## config.mk

```make
export PLATFORM = ihp-sg13g2
export DESIGN_NAME = arithmetic_seq_unit_flat
export DESIGN_NICKNAME = d
export VERILOG_FILES = /design/src/rtl/arithmetic_seq_unit_if.sv /design/src/rtl/arithmetic_seq_unit.sv /design/src/flat_wrapper.sv
export SDC_FILE = /design/constraint.sdc
export NUM_CORES = 1
export LEC_CHECK = 0
export ABC_AREA = 1
export BUFFER_PORTS_ARGS = -buffer_cell sg13g2_buf_2
export CAP_MARGIN = 30
export CORE_MARGIN = 20
export CORE_UTILIZATION = 25
export CTS_BUF_LIST = sg13g2_buf_16
export DETAILED_ROUTE_END_ITERATION = 7
export PLACE_DENSITY_LB_ADDON = 0.08
export SLEW_MARGIN = 10
export SYNTH_ARGS = -nofsm -noshare
export SYNTH_HDL_FRONTEND = slang
export SYNTH_SLANG_ARGS = --single-unit
```

## constraint.sdc

```tcl
create_clock -name clk -period 1.4 [get_ports clk]
set_input_delay 0.28 -clock clk [delete_from_list [all_inputs] [get_ports clk]]
set_output_delay 0.28 -clock clk [all_outputs]
set_load 0.03 [all_outputs]
```

## src/rtl/arithmetic_seq_unit_if.sv

```systemverilog
// ============================================================================
// arithmetic_seq_unit_if : operand/result handshake bundle for arithmetic_seq_unit
// Revision: 1.0
// ============================================================================
`default_nettype none

interface arithmetic_seq_unit_if #(
  parameter int WIDTH = 4
);
  logic             in_valid;
  logic             in_ready;
  logic [3:0]       op;
  logic [WIDTH-1:0] a;
  logic [WIDTH-1:0] b;
  logic             out_valid;
  logic             out_ready;
  logic [WIDTH-1:0] result;
  logic [WIDTH-1:0] result_hi;
  logic             wr_en;
  logic             err;
  logic             flag_c;
  logic             flag_v;
  logic             flag_z;
  logic             flag_n;

  modport master (
    output in_valid, op, a, b, out_ready,
    input  in_ready, out_valid, result, result_hi, wr_en, err,
           flag_c, flag_v, flag_z, flag_n
  );

  modport slave (
    input  in_valid, op, a, b, out_ready,
    output in_ready, out_valid, result, result_hi, wr_en, err,
           flag_c, flag_v, flag_z, flag_n
  );
endinterface

`default_nettype wire

```

## src/rtl/arithmetic_seq_unit.sv

```systemverilog
// ============================================================================
// arithmetic_seq_unit : handshaked ALU with persistent C/V/Z/N flags and shift-add MUL
// Revision: 1.0
// ============================================================================
`default_nettype none

module arithmetic_seq_unit #(
  parameter int WIDTH = 4
) (
  input  wire logic           clk,
  input  wire logic           rst,
  arithmetic_seq_unit_if.slave bus
);

  localparam logic [3:0] c_OP_ADD = 4'b0000;
  localparam logic [3:0] c_OP_SUB = 4'b0001;
  localparam logic [3:0] c_OP_INC = 4'b0010;
  localparam logic [3:0] c_OP_DEC = 4'b0011;
  localparam logic [3:0] c_OP_CMP = 4'b0100;
  localparam logic [3:0] c_OP_ADC = 4'b0101;
  localparam logic [3:0] c_OP_SBC = 4'b0110;
  localparam logic [3:0] c_OP_MUL = 4'b0111;

  localparam int              CW         = (WIDTH > 2) ? $clog2(WIDTH) : 1;
  localparam logic [CW-1:0]   c_CNT_LAST = CW'(WIDTH - 1);
  localparam logic [WIDTH:0]  c_ONE      = {{WIDTH{1'b0}}, 1'b1};
  localparam logic [WIDTH-1:0] c_INC_OVF = {1'b0, {(WIDTH-1){1'b1}}};
  localparam logic [WIDTH-1:0] c_DEC_OVF = {1'b1, {(WIDTH-1){1'b0}}};
  localparam int              MSB        = WIDTH - 1;

  typedef enum logic [1:0] {
    S_IDLE     = 2'd0,
    S_MUL_BUSY = 2'd1,
    S_DONE     = 2'd2
  } state_t;

  state_t r_state;
  state_t w_state_next;
  logic   w_in_ready;
  logic   w_accept;
  logic   w_mul_last;

  logic [CW-1:0]      r_cnt;
  logic [2*WIDTH-1:0] r_acc;
  logic [2*WIDTH-1:0] r_mcand;
  logic [WIDTH-1:0]   r_mplier;
  logic [2*WIDTH-1:0] w_acc_next;

  logic             r_out_valid;
  logic [WIDTH-1:0] r_result;
  logic [WIDTH-1:0] r_result_hi;
  logic             r_wr_en;
  logic             r_err;
  logic             r_flag_c;
  logic             r_flag_v;
  logic             r_flag_z;
  logic             r_flag_n;

  logic [WIDTH:0]   w_a_ext;
  logic [WIDTH:0]   w_b_ext;
  logic [WIDTH:0]   w_cin;
  logic [WIDTH:0]   w_sum;
  logic             w_v;
  logic             w_wr;
  logic             w_err;

  always_ff @(posedge clk) begin
    if (rst) r_state <= S_IDLE;
    else     r_state <= w_state_next;
  end

  always_comb begin
    w_state_next = r_state;
    w_in_ready   = 1'b0;
    w_mul_last   = 1'b0;
    case (r_state)
      S_IDLE:     w_in_ready = 1'b1;
      S_MUL_BUSY: begin
        w_mul_last = (r_cnt == c_CNT_LAST);
        if (w_mul_last) w_state_next = S_DONE;
      end
      S_DONE: begin
        w_in_ready = bus.out_ready;
        if (bus.out_ready) w_state_next = S_IDLE;
      end
      default:    w_state_next = S_IDLE;
    endcase
    if (rst) w_in_ready = 1'b0;
    w_accept = bus.in_valid && w_in_ready;
    if (w_accept) w_state_next = (bus.op == c_OP_MUL) ? S_MUL_BUSY : S_DONE;
  end

  // Single-cycle datapath: everything is evaluated at WIDTH+1 bits so bit WIDTH is carry/borrow.
  always_comb begin
    w_a_ext = {1'b0, bus.a};
    w_b_ext = {1'b0, bus.b};
    w_cin   = {{WIDTH{1'b0}}, r_flag_c};
    w_sum   = '0;
    w_v     = 1'b0;
    w_wr    = 1'b1;
    w_err   = 1'b0;
    case (bus.op)
      c_OP_ADD: begin
        w_sum = w_a_ext + w_b_ext;
        w_v   = (bus.a[MSB] == bus.b[MSB]) && (w_sum[MSB] != bus.a[MSB]);
      end
      c_OP_ADC: begin
        w_sum = w_a_ext + w_b_ext + w_cin;
        w_v   = (bus.a[MSB] == bus.b[MSB]) && (w_sum[MSB] != bus.a[MSB]);
      end
      c_OP_SUB, c_OP_CMP: begin
        w_sum = w_a_ext - w_b_ext;
        w_v   = (bus.a[MSB] != bus.b[MSB]) && (w_sum[MSB] != bus.a[MSB]);
        w_wr  = (bus.op != c_OP_CMP);
      end
      c_OP_SBC: begin
        w_sum = w_a_ext - w_b_ext - w_cin;
        w_v   = (bus.a[MSB] != bus.b[MSB]) && (w_sum[MSB] != bus.a[MSB]);
      end
      c_OP_INC: begin
        w_sum = w_a_ext + c_ONE;
        w_v   = (bus.a == c_INC_OVF);
      end
      c_OP_DEC: begin
        w_sum = w_a_ext - c_ONE;
        w_v   = (bus.a == c_DEC_OVF);
      end
      c_OP_MUL: w_sum = '0;
      default: begin
        w_wr  = 1'b0;
        w_err = 1'b1;
      end
    endcase
  end

  assign w_acc_next = r_acc + (r_mplier[0] ? r_mcand : '0);

  always_ff @(posedge clk) begin
    if (rst) begin
      r_cnt       <= '0;
      r_acc       <= '0;
      r_mcand     <= '0;
      r_mplier    <= '0;
      r_out_valid <= 1'b0;
      r_result    <= '0;
      r_result_hi <= '0;
      r_wr_en     <= 1'b0;
      r_err       <= 1'b0;
      r_flag_c    <= 1'b0;
      r_flag_v    <= 1'b0;
      r_flag_z    <= 1'b0;
      r_flag_n    <= 1'b0;
    end else if (w_accept) begin
      if (bus.op == c_OP_MUL) begin
        r_cnt       <= '0;
        r_acc       <= '0;
        r_mcand     <= {{WIDTH{1'b0}}, bus.a};
        r_mplier    <= bus.b;
        r_out_valid <= 1'b0;
        r_wr_en     <= 1'b0;
        r_err       <= 1'b0;
      end else begin
        r_out_valid <= 1'b1;
        r_result    <= w_err ? '0 : w_sum[WIDTH-1:0];
        r_result_hi <= '0;
        r_wr_en     <= w_wr;
        r_err       <= w_err;
        if (!w_err) begin
          r_flag_c <= w_sum[WIDTH];
          r_flag_v <= w_v;
          r_flag_z <= (w_sum[WIDTH-1:0] == '0);
          r_flag_n <= w_sum[MSB];
        end
      end
    end else if (r_state == S_MUL_BUSY) begin
      r_acc    <= w_acc_next;
      r_mcand  <= r_mcand << 1;
      r_mplier <= r_mplier >> 1;
      r_cnt    <= r_cnt + 1'b1;
      if (w_mul_last) begin
        r_out_valid <= 1'b1;
        r_result    <= w_acc_next[WIDTH-1:0];
        r_result_hi <= w_acc_next[2*WIDTH-1:WIDTH];
        r_wr_en     <= 1'b1;
        r_err       <= 1'b0;
        r_flag_c    <= |w_acc_next[2*WIDTH-1:WIDTH];
        r_flag_v    <= |w_acc_next[2*WIDTH-1:WIDTH];
        r_flag_z    <= (w_acc_next[WIDTH-1:0] == '0);
        r_flag_n    <= w_acc_next[MSB];
      end
    end else if (r_state == S_DONE && bus.out_ready) begin
      r_out_valid <= 1'b0;
      r_wr_en     <= 1'b0;
      r_err       <= 1'b0;
    end
  end

  assign bus.in_ready  = w_in_ready;
  assign bus.out_valid = r_out_valid;
  assign bus.result    = r_result;
  assign bus.result_hi = r_result_hi;
  assign bus.wr_en     = r_wr_en;
  assign bus.err       = r_err;
  assign bus.flag_c    = r_flag_c;
  assign bus.flag_v    = r_flag_v;
  assign bus.flag_z    = r_flag_z;
  assign bus.flag_n    = r_flag_n;

endmodule

`default_nettype wire

```

## src/flat_wrapper.sv

```systemverilog
// flat-port wrapper written by rule: the top's interface ports become plain ports
module arithmetic_seq_unit_flat 
#(
  parameter int WIDTH = 4
)
  (clk, rst, bus_in_valid, bus_op, bus_a, bus_b, bus_out_ready, bus_in_ready, bus_out_valid, bus_result, bus_result_hi, bus_wr_en, bus_err, bus_flag_c, bus_flag_v, bus_flag_z, bus_flag_n);
  arithmetic_seq_unit_if #(.WIDTH(WIDTH)) bus_i ();
  input  wire logic clk;
  input  wire logic rst;
  input wire logic [$bits(bus_i.in_valid)-1:0] bus_in_valid;
  input wire logic [$bits(bus_i.op)-1:0] bus_op;
  input wire logic [$bits(bus_i.a)-1:0] bus_a;
  input wire logic [$bits(bus_i.b)-1:0] bus_b;
  input wire logic [$bits(bus_i.out_ready)-1:0] bus_out_ready;
  output wire logic [$bits(bus_i.in_ready)-1:0] bus_in_ready;
  output wire logic [$bits(bus_i.out_valid)-1:0] bus_out_valid;
  output wire logic [$bits(bus_i.result)-1:0] bus_result;
  output wire logic [$bits(bus_i.result_hi)-1:0] bus_result_hi;
  output wire logic [$bits(bus_i.wr_en)-1:0] bus_wr_en;
  output wire logic [$bits(bus_i.err)-1:0] bus_err;
  output wire logic [$bits(bus_i.flag_c)-1:0] bus_flag_c;
  output wire logic [$bits(bus_i.flag_v)-1:0] bus_flag_v;
  output wire logic [$bits(bus_i.flag_z)-1:0] bus_flag_z;
  output wire logic [$bits(bus_i.flag_n)-1:0] bus_flag_n;
  assign bus_i.in_valid = bus_in_valid;
  assign bus_i.op = bus_op;
  assign bus_i.a = bus_a;
  assign bus_i.b = bus_b;
  assign bus_i.out_ready = bus_out_ready;
  assign bus_in_ready = bus_i.in_ready;
  assign bus_out_valid = bus_i.out_valid;
  assign bus_result = bus_i.result;
  assign bus_result_hi = bus_i.result_hi;
  assign bus_wr_en = bus_i.wr_en;
  assign bus_err = bus_i.err;
  assign bus_flag_c = bus_i.flag_c;
  assign bus_flag_v = bus_i.flag_v;
  assign bus_flag_z = bus_i.flag_z;
  assign bus_flag_n = bus_i.flag_n;
  arithmetic_seq_unit #(.WIDTH(WIDTH)) u_core (.clk(clk), .rst(rst), .bus(bus_i));
endmodule
```

== Word level (Yosys, flattened, before mapping) ==
Index checks and enable logic that the tools add are counted.

* Register bits after elaboration: 39
* Output and inout port bits: 16

* Add/sub/neg operators: 8
* Equality and inequality tests: 26
* Multiplexer cells: 63
* Reduce and logical (&&, ||, !) cells: 22

{| class="wikitable"
|+ Operators by type and width
! operator !! number
|-
| 8-bit 2-to-1 mux || 7
|-
| 4-bit 2-to-1 mux || 12
|-
| 1-bit 2-to-1 mux || 32
|-
| 5-bit case mux with 6 select lines || 1
|-
| 4-bit by 3-bit == test with 1-bit output, second input constant || 5
|-
| 2-bit 2-to-1 mux || 7
|-
| 4-bit logical NOT || 3
|-
| 8-bit adder || 1
|-
| 4-bit by 2-bit == test with 1-bit output, second input constant || 2
|-
| 8-bit OR reduction || 1
|-
| 1-bit logical AND || 6
|-
| 2-bit != test, second input constant || 3
|-
| 3-bit by 1-bit != test with 1-bit output, second input constant || 2
|-
| 1-bit case mux with 6 select lines || 1
|-
| 2-bit case mux with 3 select lines || 1
|-
| 3-bit AND reduction || 2
|-
| 6-bit OR reduction || 1
|-
| 4-bit by 1-bit adder with 5-bit output, second input constant || 1
|-
| 4-bit by 4-bit adder with 5-bit output || 1
|-
| 5-bit by 1-bit adder with 5-bit output || 1
|-
| 1-bit != test || 5
|-
| 4-bit by 1-bit subtractor with 5-bit output, second input constant || 1
|-
| 4-bit by 4-bit subtractor with 5-bit output || 1
|-
| 5-bit by 1-bit subtractor with 5-bit output || 1
|-
| other kinds (17) || 21
|}

== Longest topological paths before layout ==
* Word-level depth: 8
* Depth in mapped cells: 18
* Mapped depth without buffers: 18

== Worst setup path before layout ==
No wires, ideal clock.

* Path kind: input-to-reg
* Start point: input port bus_out_ready
* End point: register u_core.r_flag_c (netlist: u_core.bus.flag_c)
* Setup time: 0.120 ns
* Arrival: 1.335 ns
* Data required time: 1.280 ns
* Slack: -0.056 ns
* Stages on the path: 12
* Path buffers: 0
* Cell sequence: inv_1 a21oi_1 and2_1 nand2_2 inv_2 nand2_1 o21ai_1 nand2_1 inv_1 and2_1 nor2b_1 nor2_1

* Cells in the longest elaborated chain, start to end: 5
* Elaborated cells on any way between the ends: 9

{| class="wikitable"
|+ RTL lines
! item !! RTL line !! source
|-
| from (decl) || flat_wrapper.sv:14 || <nowiki>input wire logic [$bits(bus_i.out_ready)-1:0] bus_out_ready;</nowiki>
|-
| 1-bit case mux with 2 select lines (*) || arithmetic_seq_unit.sv:76 || <nowiki>case (r_state)</nowiki>
|-
| 1-bit 2-to-1 mux (*) || arithmetic_seq_unit.sv:88 || <nowiki>if (rst) w_in_ready = 1'b0;</nowiki>
|-
| via bus_in_ready || flat_wrapper.sv:15 || <nowiki>output wire logic [$bits(bus_i.in_ready)-1:0] bus_in_ready;</nowiki>
|-
| 1-bit logical AND (*) || arithmetic_seq_unit.sv:89 || <nowiki>w_accept = bus.in_valid && w_in_ready;</nowiki>
|-
| 2-bit != test (no source line) / 2-bit nonzero test (equally long branches) || -- ||
|-
| 4-bit AND reduction (no source line) || -- ||
|-
| to (signal assigned) || arithmetic_seq_unit.sv:169 || <nowiki>r_flag_c <= w_sum[WIDTH];</nowiki>
|-
| to (signal assigned) || arithmetic_seq_unit.sv:186 || <nowiki>r_flag_c <= |w_acc_next[2*WIDTH-1:WIDTH];</nowiki>
|-
| to (decl) || arithmetic_seq_unit.sv:54 || <nowiki>logic r_flag_c;</nowiki>
|}

Mark *: on every way through the listed nets, which the timed path passes. The rest lies on a longest branch.
A chain may end at the register's enable or synchronous reset.

== Worst setup path after layout ==
* Start point: input port bus_a[1]
* End point: register u_core.r_flag_z (netlist: u_core.bus.flag_z)

* Cells in the longest elaborated chain, start to end: 7
* Elaborated cells on any way between the ends: 11

{| class="wikitable"
|+ RTL lines
! item !! RTL line !! source
|-
| from (decl) || flat_wrapper.sv:12 || <nowiki>input wire logic [$bits(bus_i.a)-1:0] bus_a;</nowiki>
|-
| 4-bit by 4-bit subtractor with 5-bit output / 4-bit by 4-bit adder with 5-bit output (equally long branches) || -- ||
|-
| 5-bit by 1-bit subtractor with 5-bit output / 5-bit by 1-bit adder with 5-bit output (equally long branches) || arithmetic_seq_unit.sv:117, arithmetic_seq_unit.sv:108 ||
|-
| 5-bit case mux with 6 select lines (*) || arithmetic_seq_unit.sv:102 || <nowiki>case (bus.op)</nowiki>
|-
| 4-bit logical NOT (*) || arithmetic_seq_unit.sv:171 || <nowiki>r_flag_z <= (w_sum[WIDTH-1:0] == '0);</nowiki>
|-
| 1-bit 2-to-1 mux (*) || arithmetic_seq_unit.sv:168 || <nowiki>if (!w_err) begin</nowiki>
|-
| 1-bit 2-to-1 mux (*) || arithmetic_seq_unit.sv:154 || <nowiki>if (bus.op == c_OP_MUL) begin</nowiki>
|-
| 1-bit 2-to-1 mux (*) || arithmetic_seq_unit.sv:153 || <nowiki>end else if (w_accept) begin</nowiki>
|-
| to (signal assigned) || arithmetic_seq_unit.sv:171 ||
|-
| to (signal assigned) || arithmetic_seq_unit.sv:188 || <nowiki>r_flag_z <= (w_acc_next[WIDTH-1:0] == '0);</nowiki>
|-
| to (decl) || arithmetic_seq_unit.sv:56 || <nowiki>logic r_flag_z;</nowiki>
|}

Mark *: on every way between the ends. The rest lies on a longest branch, timed or not. The select of a mux whose other input is x is not followed.

==> reports/metrics.yaml <==
power_frac_comb_pct: 14.1
worstSetupStartpointType: "primary input"
grt_pass1_vias: 3312
syn2layout_area_growth_pct: 51.4
cap_violations: 0
drt-total-wl_um: 12200
gp_congestion: 0.474
coreArea_um2: 19000
rows: 36
drtIter0Drc: 106
power_density_nw_per_um2: 453
dp_slack_ps: -336
synth_cells: 386
pin_count: 32
setup_viol: 7
peakVddDrop_v: 0.0170
p_sw_w: 0.000654
cts_buffers: 9
n_fill_cell: 1293
syn_area_um2: 4900
period_needed_ps: 1480
synth-main-ff-cell: "dfrbpq_1"
drt-metal2-wl_um: 6320
initial_core_util_pct: 25.8
clkPwrFrac_pct: 39.0
p_sw_share_pct: 19.5
worst-setup-path-type: "in -> reg"
worst_slack_ps: -78.5
diodes: 0
multi_input_area_um2: 2840
violations: "negative setup slack"
die_h_um: 180
hp-class: "reg -> reg"
worstSetupStartpoint: "bus_a[1]"
fin_crit_sh_pct: 106
placed_area_um2: 6470
critical_path.top_delay_family: "simple AND/OR/NAND/NOR gates"
clock-sinks: 39
route.metal4.wl_um: 59
worstSetupEndpointType: "register"
grt.total_usage_pct: 5.42
final_max_slew_viol_count: 0
dpl.hpwl_um: 9880
p_leak_nw: 750
yosys_warnings: 1
slowest_stage: "or3_1"
synth_top_area_share_pct: 39.0
syn_area_per_cell_um2: 12.7
crit_chain: "buf_16 > xnor2_1 > buf_1 > nand2_2 > nand2_2 > xnor2_1 > nor3_2 > inv_2 > buf_1 > nor2_2 > a21oi_2 > nand3_1 > nand2b_2 > or3_1 > a21oi_2"
nets: 649
ys_seq_area_share_pct: 39.0
root_buffer: "buf_16"
ys_seq_elements: 39
grt_overflow: 0
grt_pass1_wl_um: 19800
wl_metal3_um: 5850
holdCritStartpoint: "u_core.bus.wr_en$_SDFFE_PP0P_"
clkTransAtPathRegs_ps: 20
htree_levels: 3
cp_data_required_time_ps: 1440
synth_common_cells: "56 x nand2_1, 55 x a21oi_1, 39 x dfrbpq_1, 39 x o21ai_1, 38 x nor2_1"
firstDrtPassIters: 4
tightestPinTransition_ps: 256
die_x_um: 180
ant_nets: 0
netlist_top_cells_area: "dfrbpq_1 39%, a21oi_1 10%, nand2_1 8.3%"
n_tap_cell: 0
hold_viol_final: 0
p_int_w: 0.00271
fin_tns_setup_ps: -250
slowest_delay_ps: 160
relSlewSlack_pct: 89.8
antenna_found_initial: 0
drive_above_1_share_pct: 18.7
die-area_um2: 32400
crit_buf_inv: 4
p_seq_share_pct: 46.9
holdBufCountCts: 0
routed_via_density: 4.88
clock_path_buffers: 2
timing.rr.start: "u_core.r_mplier[0]$_SDFFE_PP0P_"
seq_area_um2: 1910
synth_top_area_cell: "dfrbpq_1"
final_cell_area_um2: 7410
grt_max_degree: 9
synth_cell_types: 28
fin_worst_skew_ps: 2.44
path_max_fanout: 4
remaining_drc_errors: 0
port_buffers: 31
fmax_ghz: 0.676
num_vias: 3082
drt-wirelength-per-cell_um: 19.3
clkLatencyLatePin_ps: 160
rsz0062_at_grt: "yes"
drv_fanout: 0
arrival_ps: 1520
yosysMostFrequentCell: "nand2_1"
cts_tree: "done"
status: "finished with violations"
-- registers in the layout (all words and copies together) (netlist names) --
signal                cells
u_core.bus.err            1
u_core.bus.flag_c         1
u_core.bus.flag_n         1
u_core.bus.flag_v         1
u_core.bus.flag_z         1
u_core.bus.out_valid      1
u_core.bus.result         4
u_core.bus.result_hi      4
u_core.bus.wr_en          1
u_core.r_acc              8
u_core.r_cnt              2
u_core.r_mcand            8
u_core.r_mplier           4
u_core.r_state            2
-- worst reg2reg max path: stages (launching register included) --
cell      delay (ps)
dfrbpq_2         210
buf_1             80
nand3_1           90
nor2b_1          100
nand2_1           40
nand2_2           60
nand2_2           40
nand2_2           50
nand2_2           40
nand2_2           50
nand2_2           50
nand2_2           50
nand2_2           40
nand2_1           50
nand2_1           40
nand3_1          120
buf_2            120
a21oi_2           60
-- timing repair --
item,in CTS,in global routing
endpoints found under the setup margin,9,32
setup buffers,33,6
resized for setup,35,18
pin swaps,24,29
-- layout make-up --
cell class	instances	share of cell area [%]
clock buffer	9	5.51
clock inverter	1	0.0734
inverter	37	2.96
multi-input combinational	300	38.3
sequential	39	25.8
tie	39	3.82
timing repair buffer	207	23.5
-- stage by stage --
| step | hold slack [ps] | utilization, % | power (W) | cells |
|---|---|---|---|---|
| global route | 298 | 39.0 | 0.00350 | 632 |
| detailed placement | 278 | 34.0 | 0.00200 | 589 |
| CTS | 286 | 38.6 | 0.00338 | 632 |
| global placement | 275 | 34.0 | 0.00200 | 589 |
| finish | 283 | 39.0 | 0.00336 | 632 |
| floorplan | 269 | - | 0.00181 | 424 |
-- layer usage --
layer | global-route usage (%) | vias up | share of wire [%]
Metal1 | - | 1772 | -
Metal2 | 13.0 | 1296 | 52
Metal3 | 9.10 | 14 | 48
Metal4 | 0 | 0 | 0.48
Metal5 | 0 | - | 0
-- layout by cell type, fill, tap and decap left out, drive strengths merged --
cell type	n
a21oi	55
a22oi	8
and2	4
buf	216
dfrbpq	39
inv	38
nand2	71
nand2b	9
nand3	34
nand3b	2
nand4	2
nor2	41
nor2b	15
nor3	3
nor4	2
o21ai	39
or2	1
or3	1
tiehi	39
xnor2	9
xor2	4
-- kinds of logic after synthesis --
family | share of synthesized area (%)
flip-flops | 39.0
other | 0.148
buffers and inverters | 5.63
AO/OA/AOI/OAI | 19.2
AND/OR/NAND/NOR | 32.2
XOR/XNOR | 3.85
-- worst paths after layout --
check	endpoint	slack, ps	depth (start not counted)
worst max-delay path	u_core.bus.flag_z$_SDFFE_PP0P_	-80	15
worst min-delay path	u_core.bus.wr_en$_SDFFE_PP0P_	280	2
worst max register to register	u_core.r_acc[7]$_SDFFE_PP0P_	-10	17
worst min register to register	u_core.bus.wr_en$_SDFFE_PP0P_	280	2
-- power groups by stage --
stage	Combinational, W	Sequential [W]	Clock, W
after floorplan	0.000202	0.00161	0
after global routing	0.000533	0.00158	0.00138
after CTS	0.000464	0.00158	0.00134
final	0.000474	0.00158	0.00131
after detailed placement	0.000414	0.00159	0
after global placement	0.000415	0.00159	0
(Power assumes the default switching activity.)
